`src/rtl/npu_pkg.sv`:
```
// Shared widths, state encoding and int8 limits for the NPU writeback paths.
package npu_pkg;

  localparam int ACC_W    = 32;
  localparam int MULT_W   = 16;
  localparam int SHIFT_W  = 5;
  localparam int C_ADDR_W = 10;
  localparam int C_DATA_W = 8;

  typedef enum logic [1:0] {
    WB_IDLE,
    WB_RUN,
    WB_DRAIN
  } wb_state_t;

  localparam int INT8_MIN = -128;
  localparam int INT8_MAX = 127;

endpackage

```
`src/rtl/requant_stage.sv`:
```
// Combinational requantizer: rounding arithmetic right shift, zero-point add,
// saturation to int8. Sits between a product register and an output register.
module requant_stage
  import npu_pkg::*;
(
  input  logic signed [ACC_W+MULT_W-1:0] prod,
  input  logic        [SHIFT_W-1:0]      shift,
  input  logic signed [C_DATA_W-1:0]     zero_point,
  output logic        [C_DATA_W-1:0]     result
);

  localparam int PROD_W = ACC_W + MULT_W;
  localparam int VW     = PROD_W + 1;

  localparam logic signed [VW-1:0] SAT_HI = VW'(INT8_MAX);
  localparam logic signed [VW-1:0] SAT_LO = VW'(INT8_MIN);

  logic signed [VW-1:0] prod_x;
  logic signed [VW-1:0] rnd;
  logic signed [VW-1:0] sum;
  logic signed [VW-1:0] r;
  logic signed [VW-1:0] v;

  always_comb begin
    // One extra bit of headroom keeps the rounding add and zero-point add exact.
    prod_x = {prod[PROD_W-1], prod};
    rnd    = '0;
    if (shift != '0) begin
      rnd = VW'(1) << (shift - SHIFT_W'(1));
    end
    sum = prod_x + rnd;
    r   = sum >>> shift;
    v   = r + VW'(zero_point);
    if (v > SAT_HI) begin
      result = SAT_HI[C_DATA_W-1:0];
    end else if (v < SAT_LO) begin
      result = SAT_LO[C_DATA_W-1:0];
    end else begin
      result = v[C_DATA_W-1:0];
    end
  end

endmodule

```
`src/rtl/c_writeback.sv`:
```
// C-buffer writeback: accepts accumulator beats, requantizes to int8 and
// writes them to consecutive SRAM addresses from a latched base, then pulses done.
module c_writeback
  import npu_pkg::*;
(
  input  logic                       clk,
  input  logic                       rst,
  input  logic                       start,
  input  logic        [C_ADDR_W-1:0] base_addr,
  input  logic        [C_ADDR_W:0]   count,
  input  logic signed [MULT_W-1:0]   mult,
  input  logic        [SHIFT_W-1:0]  shift,
  input  logic signed [C_DATA_W-1:0] zero_point,
  input  logic                       acc_valid,
  input  logic signed [ACC_W-1:0]    acc_data,
  output logic                       acc_ready,
  output logic                       sram_ce,
  output logic                       sram_we,
  output logic        [C_ADDR_W-1:0] sram_addr,
  output logic        [C_DATA_W-1:0] sram_din,
  output logic                       busy,
  output logic                       done
);

  localparam int PROD_W = ACC_W + MULT_W;
  localparam int CNT_W  = C_ADDR_W + 1;

  wb_state_t state_reg, state_next;
  logic ready_reg, ready_next;
  logic done_reg, done_next;

  logic        [CNT_W-1:0]    count_reg;
  logic        [CNT_W-1:0]    accepted_reg;
  logic        [C_ADDR_W-1:0] wr_addr_reg;
  logic signed [MULT_W-1:0]   mult_reg;
  logic        [SHIFT_W-1:0]  shift_reg;
  logic signed [C_DATA_W-1:0] zp_reg;

  logic signed [PROD_W-1:0]   prod_reg;
  logic                       prod_valid_reg;
  logic                       we_reg;
  logic        [C_ADDR_W-1:0] addr_reg;
  logic        [C_DATA_W-1:0] din_reg;
  logic        [C_DATA_W-1:0] requant_result;

  logic fire;
  logic job_start;
  logic last_beat;

  assign fire      = acc_valid && ready_reg;
  assign job_start = (state_reg == WB_IDLE) && start && (count != '0);
  assign last_beat = fire && ((accepted_reg + CNT_W'(1)) == count_reg);

  always_comb begin
    state_next = state_reg;
    ready_next = 1'b0;
    done_next  = 1'b0;
    case (state_reg)
      WB_IDLE: begin
        if (start) begin
          if (count != '0) begin
            state_next = WB_RUN;
            ready_next = 1'b1;
          end else begin
            done_next = 1'b1;
          end
        end
      end
      WB_RUN: begin
        ready_next = !last_beat;
        if (last_beat) begin
          state_next = WB_DRAIN;
        end
      end
      WB_DRAIN: begin
        // Last strobe is on the outputs and nothing is left in the product stage.
        if (we_reg && !prod_valid_reg) begin
          state_next = WB_IDLE;
          done_next  = 1'b1;
        end
      end
      default: state_next = WB_IDLE;
    endcase
  end

  always_ff @(posedge clk or posedge rst) begin
    if (rst) begin
      state_reg <= WB_IDLE;
      ready_reg <= 1'b0;
      done_reg  <= 1'b0;
    end else begin
      state_reg <= state_next;
      ready_reg <= ready_next;
      done_reg  <= done_next;
    end
  end

  always_ff @(posedge clk or posedge rst) begin
    if (rst) begin
      count_reg    <= '0;
      accepted_reg <= '0;
      mult_reg     <= '0;
      shift_reg    <= '0;
      zp_reg       <= '0;
    end else if (job_start) begin
      count_reg    <= count;
      accepted_reg <= '0;
      mult_reg     <= mult;
      shift_reg    <= shift;
      zp_reg       <= zero_point;
    end else if (fire) begin
      accepted_reg <= accepted_reg + CNT_W'(1);
    end
  end

  // Write address advances per issued write, so input gaps never skip addresses.
  always_ff @(posedge clk or posedge rst) begin
    if (rst) begin
      wr_addr_reg <= '0;
    end else if (job_start) begin
      wr_addr_reg <= base_addr;
    end else if (prod_valid_reg) begin
      wr_addr_reg <= wr_addr_reg + C_ADDR_W'(1);
    end
  end

  always_ff @(posedge clk or posedge rst) begin
    if (rst) begin
      prod_valid_reg <= 1'b0;
      prod_reg       <= '0;
      we_reg         <= 1'b0;
      addr_reg       <= '0;
      din_reg        <= '0;
    end else begin
      prod_valid_reg <= fire;
      if (fire) begin
        prod_reg <= PROD_W'(acc_data) * PROD_W'(mult_reg);
      end
      we_reg <= prod_valid_reg;
      if (prod_valid_reg) begin
        addr_reg <= wr_addr_reg;
        din_reg  <= requant_result;
      end
    end
  end

  requant_stage u_requant (
    .prod       (prod_reg),
    .shift      (shift_reg),
    .zero_point (zp_reg),
    .result     (requant_result)
  );

  assign acc_ready = ready_reg;
  assign sram_ce   = we_reg;
  assign sram_we   = we_reg;
  assign sram_addr = addr_reg;
  assign sram_din  = din_reg;
  assign busy      = (state_reg != WB_IDLE);
  assign done      = done_reg;

endmodule

```
`config.mk`:
```
export PLATFORM = ihp-sg13g2
export DESIGN_NAME = c_writeback
export DESIGN_NICKNAME = d
export VERILOG_FILES = /design/src/rtl/npu_pkg.sv /design/src/rtl/requant_stage.sv /design/src/rtl/c_writeback.sv
export SDC_FILE = /design/constraint.sdc
export NUM_CORES = 2
export LEC_CHECK = 0
export ABC_CLOCK_PERIOD_IN_PS = 12000
export BUFFER_PORTS_ARGS = -buffer_cell sg13g2_buf_2
export CORE_MARGIN = 20
export CORE_UTILIZATION = 36
export CTS_CLUSTER_DIAMETER = 150
export CTS_CLUSTER_SIZE = 7
export DETAILED_ROUTE_END_ITERATION = 16
export PLACE_DENSITY_LB_ADDON = 0.12
export SLEW_MARGIN = 20
export SYNTH_ARGS = -nofsm -noshare
export SYNTH_HDL_FRONTEND = slang
export SYNTH_HIERARCHICAL = 1
export SYNTH_SLANG_ARGS = --single-unit
```
`constraint.sdc`:
```
create_clock -name clk -period 12 [get_ports clk]
set_clock_uncertainty 0.1 [all_clocks]
set_input_delay 1.8 -clock clk [delete_from_list [all_inputs] [get_ports clk]]
set_output_delay 1.8 -clock clk [all_outputs]
set_load 0.01 [all_outputs]
```
After elaboration in Yosys (flattened, before gate mapping)
Index checks and enable logic that the tools add are counted.
{"block": "op_classes", "addsub": 5, "multipliers": 1, "magnitude_cmp": 2, "n_eq_ne": 7, "n_shift": 2, "mux": 19, "n_reduce_logical": 14}
{"operator": "48-bit by 49-bit adder with 49-bit output", "n": 1}
{"operator": "49-bit by 8-bit adder with 49-bit output", "n": 1}
{"operator": "49-bit by 8-bit greater-than comparator with 1-bit output (second input constant)", "n": 1}
{"operator": "49-bit by 8-bit < comparator with 1-bit output (second input constant)", "n": 1}
{"operator": "49-bit 2-to-1 mux", "n": 1}
{"operator": "1-bit by 5-bit << shifter with 49-bit output (first input constant)", "n": 1}
{"operator": "49-bit by 5-bit >>> shifter with 49-bit output", "n": 1}
{"operator": "32-bit by 16-bit multiplier with 48-bit output", "n": 1}
{"operator": "11-bit 2-to-1 mux", "n": 2}
{"operator": "10-bit 2-to-1 mux", "n": 2}
{"operator": "8-bit 2-to-1 mux", "n": 2}
{"operator": "11-bit by 1-bit adder with 11-bit output (second input constant)", "n": 1}
{"operator": "11-bit equality test", "n": 1}
{"operator": "11-bit nonzero test", "n": 1}
{"operator": "10-bit by 1-bit adder with 10-bit output (second input constant)", "n": 1}
{"operator": "2-bit 2-to-1 mux", "n": 4}
{"operator": "2-bit != test (second input constant)", "n": 3}
{"operator": "2-bit one-hot mux with 3 select lines", "n": 1}
{"operator": "2-bit nonzero test", "n": 3}
{"operator": "1-bit logical AND", "n": 5}
{"operator": "1-bit 2-to-1 mux", "n": 5}
{"operator": "5-bit nonzero test", "n": 1}
{"operator": "5-bit by 1-bit subtractor with 5-bit output (second input constant)", "n": 1}
{"operator": "1-bit one-hot mux with 2 select lines", "n": 2}
{"operator": "other kinds (6)", "n": 7}
{"block": "totals", "register_bits": 133, "inputBits": 86, "out_inout_bits": 23}

Logic depth before layout (Yosys ltp)
{"block": "logic_depth", "depth_word": 9, "ltp_mapped": 43, "depth_no_buf": 30}

Hierarchy
The synthesis kept the hierarchy.
{"mod": "c_writeback", "n_inst": 1, "cells_each": 4847, "area_each_um2": 55931.9, "seq_area_each_um2": 6515.5}
{"mod": "requant_stage", "n_inst": 1, "cells_each": 2835, "area_each_um2": 29907.2, "seq_area_each_um2": 0.0}

Worst setup path after synthesis
Ideal clock, no wire load.
{"block": "synth_timing", "path_kind": "input to register", "startpoint": "in acc_data[1]", "endpoint": "reg prod_reg[47]", "setup_ps": 126, "arrival_time_ps": 5645, "required_time_ps": 11774, "setup_slack_ps": 6130, "cell_stages": 38, "path_buffers": 8, "path_cell_list": "buf_4 > buf_16 > buf_8 > a22oi_1 > o21ai_1 > xnor2_1 > xnor2_1 > buf_2 > nor2b_1 > a221oi_1 > xor2_1 > xnor2_1 > xor2_1 > xnor2_1 > nor2_1 > o21ai_1 > buf_1 > xnor2_1 > [2 not listed] > buf_2 > a221oi_1 > o21ai_1 > o21ai_1 > buf_4 > a221oi_1 > nand3b_1 > buf_4 > nand3_1 > a21oi_2 > o21ai_1 > a22oi_1 > o21ai_1 > o21ai_1 > nand4_1 > a21oi_2 > xnor2_1 > o21ai_1"}
{"block": "synth_between", "elab_chain_cells": 1}
{"item": "start: declaration", "line": "c_writeback.sv:15", "rtl": "input logic signed [ACC_W-1:0] acc_data,"}
{"item": "32-bit by 16-bit multiplier with 48-bit output", "line": "c_writeback.sv:137", "rtl": "prod_reg <= PROD_W'(acc_data) * PROD_W'(mult_reg);"}
{"item": "end signal: assignment", "line": "c_writeback.sv:137"}
{"item": "end: declaration", "line": "c_writeback.sv:39", "rtl": "logic signed [PROD_W-1:0] prod_reg;"}
Every way passes these cells.
A chain may end at the register's enable or synchronous reset.

Worst setup path in the final report
{"block": "layout_timing", "startpoint": "reg shift_reg[4]", "endpoint": "reg din_reg[6] (netlist: sram_din[6])"}
{"block": "layout_between", "elab_chain_cells": 9, "elab_cells_between_ends": 11, "cone_classes": "add/sub: 3; order compare: 2; shift: 2; mux: 3; reduce/logical: 1"}
{"item": "start: declaration", "line": "c_writeback.sv:36", "rtl": "logic [SHIFT_W-1:0] shift_reg;"}
{"item": "start signal: assignment", "line": "c_writeback.sv:109", "rtl": "shift_reg <= shift;"}
{"item": "5-bit by 1-bit subtractor with 5-bit output", "line": "requant_stage.sv:29", "rtl": "rnd = VW'(1) << (shift - SHIFT_W'(1));"}
{"item": "1-bit by 5-bit << shifter with 49-bit output", "line": "requant_stage.sv:29"}
{"item": "49-bit 2-to-1 mux", "line": "requant_stage.sv:28", "rtl": "if (shift != '0) begin"}
{"item": "48-bit by 49-bit adder with 49-bit output", "line": "requant_stage.sv:31", "rtl": "sum = prod_x + rnd;"}
{"item": "49-bit by 5-bit >>> shifter with 49-bit output *", "line": "requant_stage.sv:32", "rtl": "r = sum >>> shift;"}
{"item": "49-bit by 8-bit adder with 49-bit output *", "line": "requant_stage.sv:33", "rtl": "v = r + VW'(zero_point);"}
{"item": "49-bit by 8-bit < comparator with 1-bit output", "line": "requant_stage.sv:36", "rtl": "end else if (v < SAT_LO) begin"}
{"item": "8-bit 2-to-1 mux", "line": "requant_stage.sv:36"}
{"item": "8-bit 2-to-1 mux *", "line": "requant_stage.sv:34", "rtl": "if (v > SAT_HI) begin"}
{"item": "named net requant_result[6]", "line": "c_writeback.sv:44", "rtl": "logic [C_DATA_W-1:0] requant_result;"}
{"item": "end signal: assignment", "line": "c_writeback.sv:142", "rtl": "din_reg <= requant_result;"}
{"item": "end: declaration", "line": "c_writeback.sv:43", "rtl": "logic [C_DATA_W-1:0] din_reg;"}
The timed path passes the listed nets; every way through them passes the cells marked *.

==> out/qor.yml <==
synth:
  synth_common_cells: "nand2_1 (1,155), xnor2_1 (843), o21ai_1 (731), nor2_1 (513), a21oi_1 (497)"
  synth_xor_area_frac: 0.180
  synthMuxAreaShare: 0.0361
  ys.flop_type: "dfrbpq_1"
  synth_compound_area_frac: 0.214
  yosysUniqueCellTypes: 44
  synth-seq-area-share: 0.0759
  synth_top_area_cell: "xnor2_1"
  synth_area_leaders: "xnor2_1 (14%), nand2_1 (9.8%), o21ai_1 (7.7%)"
  avgSynthCellArea_um2: 11.2
  yosys.area_share.simple: 0.349
  synth_comb_area_leader: "simple AND/OR/NAND/NOR gates"
  yosysMostFrequentCell: "nand2_1"
  syn_nets: 7768
  synth-seq-cells: 133
  yosysWarnings: 4
  synth_top_area_frac: 0.143
  syn_inst: 7682
  netlist_area_um2: 85800
worst_hold_path:
  hold_path.class: "register to register"
  hp-start: "state_reg[0]$_DFFE_PP0P_"
  min_delay_path_depth: 1
sta:
  setup_violations: 0
  fin_crit_sh: 0.614
  maxSlewViolCount: 0
  rsz0062_at_grt: "no"
  fin_tns_setup_ps: 0
  max_freq_mhz: 136
  drv_fanout: 2
  min_period_ps: 7370
  slew_headroom: 0.668
  hold_viol: 0
  tightestPinTransition_ps: 833
clocking:
  worstSkewPairLatency_ps: 330
  cts_tree: "done"
  clockBufferDepth: 3
  cts_buffers: 49
  cts.sinks: 133
  cts-root-buf: "buf_16"
  cts_hold_buf: 0
  clk_pin_slew_ps: 30
  cts-htree-levels: 5
  post_cts_resized: 0
  cts_setup_buffers: 0
worst_setup_path:
  start_kind: "register"
  r2r_start: "shift_reg[4]$_DFFE_PP0P_"
  critPathKind: "register to register"
  endpoint_kind: "register"
  cp_slowest_stage_delay_ps: 420
  cp_slowest_cell: "nor2b_1"
  cp_common_cell: "buf_1"
  critPathRequiredTime_ps: 12110
  cp-startpoint: "shift_reg[4]$_DFFE_PP0P_"
  arrival_ps: 7480
  worstRegToRegCells: 32
  cp_max_fo: 8
global_route:
  grt_max_degree: 17
  antenna_found_initial: 0
  grt_overflow_total: 0
  grt_pass1_vias: 49900
  grt_pass1_wl_mm: 356
  grt_usage: 0.108
route:
  ant_nets: 0
  wl_mm: 241
  viasPerCell: 6.94
  drc: 0
  first_iter_violations: 3451
  vias: 51800
  dr.pass1.iters: 5
  wl_per_cell_um: 32.3
placed_design:
  hpwl_mm: 204
  io_buffer_count: 108
  place.gp.congestion: 0.542
floorplanning:
  fp.dieW_um: 528
  core_um2: 236000
  n_tap_cell: 0
  io_pins: 109
  die_h_um: 528
  dieArea_um2: 279000
  start_util: 0.363
  row_count: 128
outcome:
  violations: "max-fanout violations"
  status: "finished, violations left"
layout:
  drive_gt1_frac: 0.0359
  largest_register_ffs: 48
  area_growth_syn_to_layout_pct: -4.77
  finish.net_count: 7540
flow_run:
  maxCapViolCount: 0
[through the flow]
stage / worst slack (ps) / util / hold slack (ps) / area (um2) / cells
2_1_floorplan: 6130 / - / 91.1 / 85800 / 7682
3_3_place_gp: 4600 / 0.336 / 175 / 79500 / 7403
3_5_place_dp: 4490 / 0.336 / 168 / 79500 / 7403
4_1_cts: 4900 / 0.346 / 184 / 81700 / 7457
5_1_grt: 4300 / 0.346 / 205 / 81700 / 7457
6_report: 4630 / 0.346 / 188 / 81700 / 7465
[cell families (layout without fill, tap and decap cells)]
logic type,Yosys count,in the layout
other,0,8
AO/OA/AOI/OAI,1801,1801
buffers and inverters,1125,900
AND/OR/NAND/NOR,3405,3405
XOR/XNOR,1065,1065
multiplexers,153,153
flip-flops,133,133
[layout make-up]
class	count	area, um2
Fill cell	16300	154000
Antenna cell	8	43.5
Sequential cell	133	6520
Multi-Input combinational cell	6424	66900
Timing Repair Buffer	672	5070
Clock buffer	49	2220
Inverter	174	956
Clock inverter	5	27.2
[worst paths after layout]
| check | endpoint | slack, ps |
|---|---|---|
| worst min-delay path | done$_DFF_PP0_ | 190 |
| worst min register to register | done$_DFF_PP0_ | 190 |
| max in group asynchronous | shift_reg[4]$_DFFE_PP0P_ | 8540 |
| worst max-delay path | sram_din[6]$_DFFE_PP0P_ | 4630 |
| worst max register to register | sram_din[6]$_DFFE_PP0P_ | 4630 |
| min in group asynchronous | wr_addr_reg[9]$_DFFE_PP0P_ | 1880 |
[cell usage in the layout (no fill, tap or decap), drive strengths merged]
master,n
nand2,1172
xnor2,843
o21ai,731
buf,721
nor2,536
a21oi,518
nand3,271
and2,239
xor2,222
nand4,198
a22oi,196
a21o,192
inv,179
nor3,179
nand2b,169
a221oi,164
or2,159
mux2,137
dfrbpq,133
and3,100
nor2b,96
nor4,87
or3,77
and4,49
nand3b,44
or4,29
mux4,16
antennanp,8
[routing by layer]
layer / global-route usage / routed length (um) / vias to the layer above
Metal1: - / - / 25700
Metal2: 0.239 / 109000 / 24200
Metal3: 0.190 / 115000 / 1855
Metal4: 0.00483 / 14900 / 100
Metal5: 0.000951 / 1390 / -
[critical path, delay by kind of cell, from the launching register on]
family	cells	cell delay, ps
buffers and inverters	8	1660
AOI/OAI and AO/OA	11	2160
and+or+nand+nor	10	2510
xor gates and xnor gates	1	160
muxes	2	360
DFF	1	300
Power is left out: the tool's default activity adds up to more than one toggle a clock period on the data nets, which glitch-free logic cannot reach.
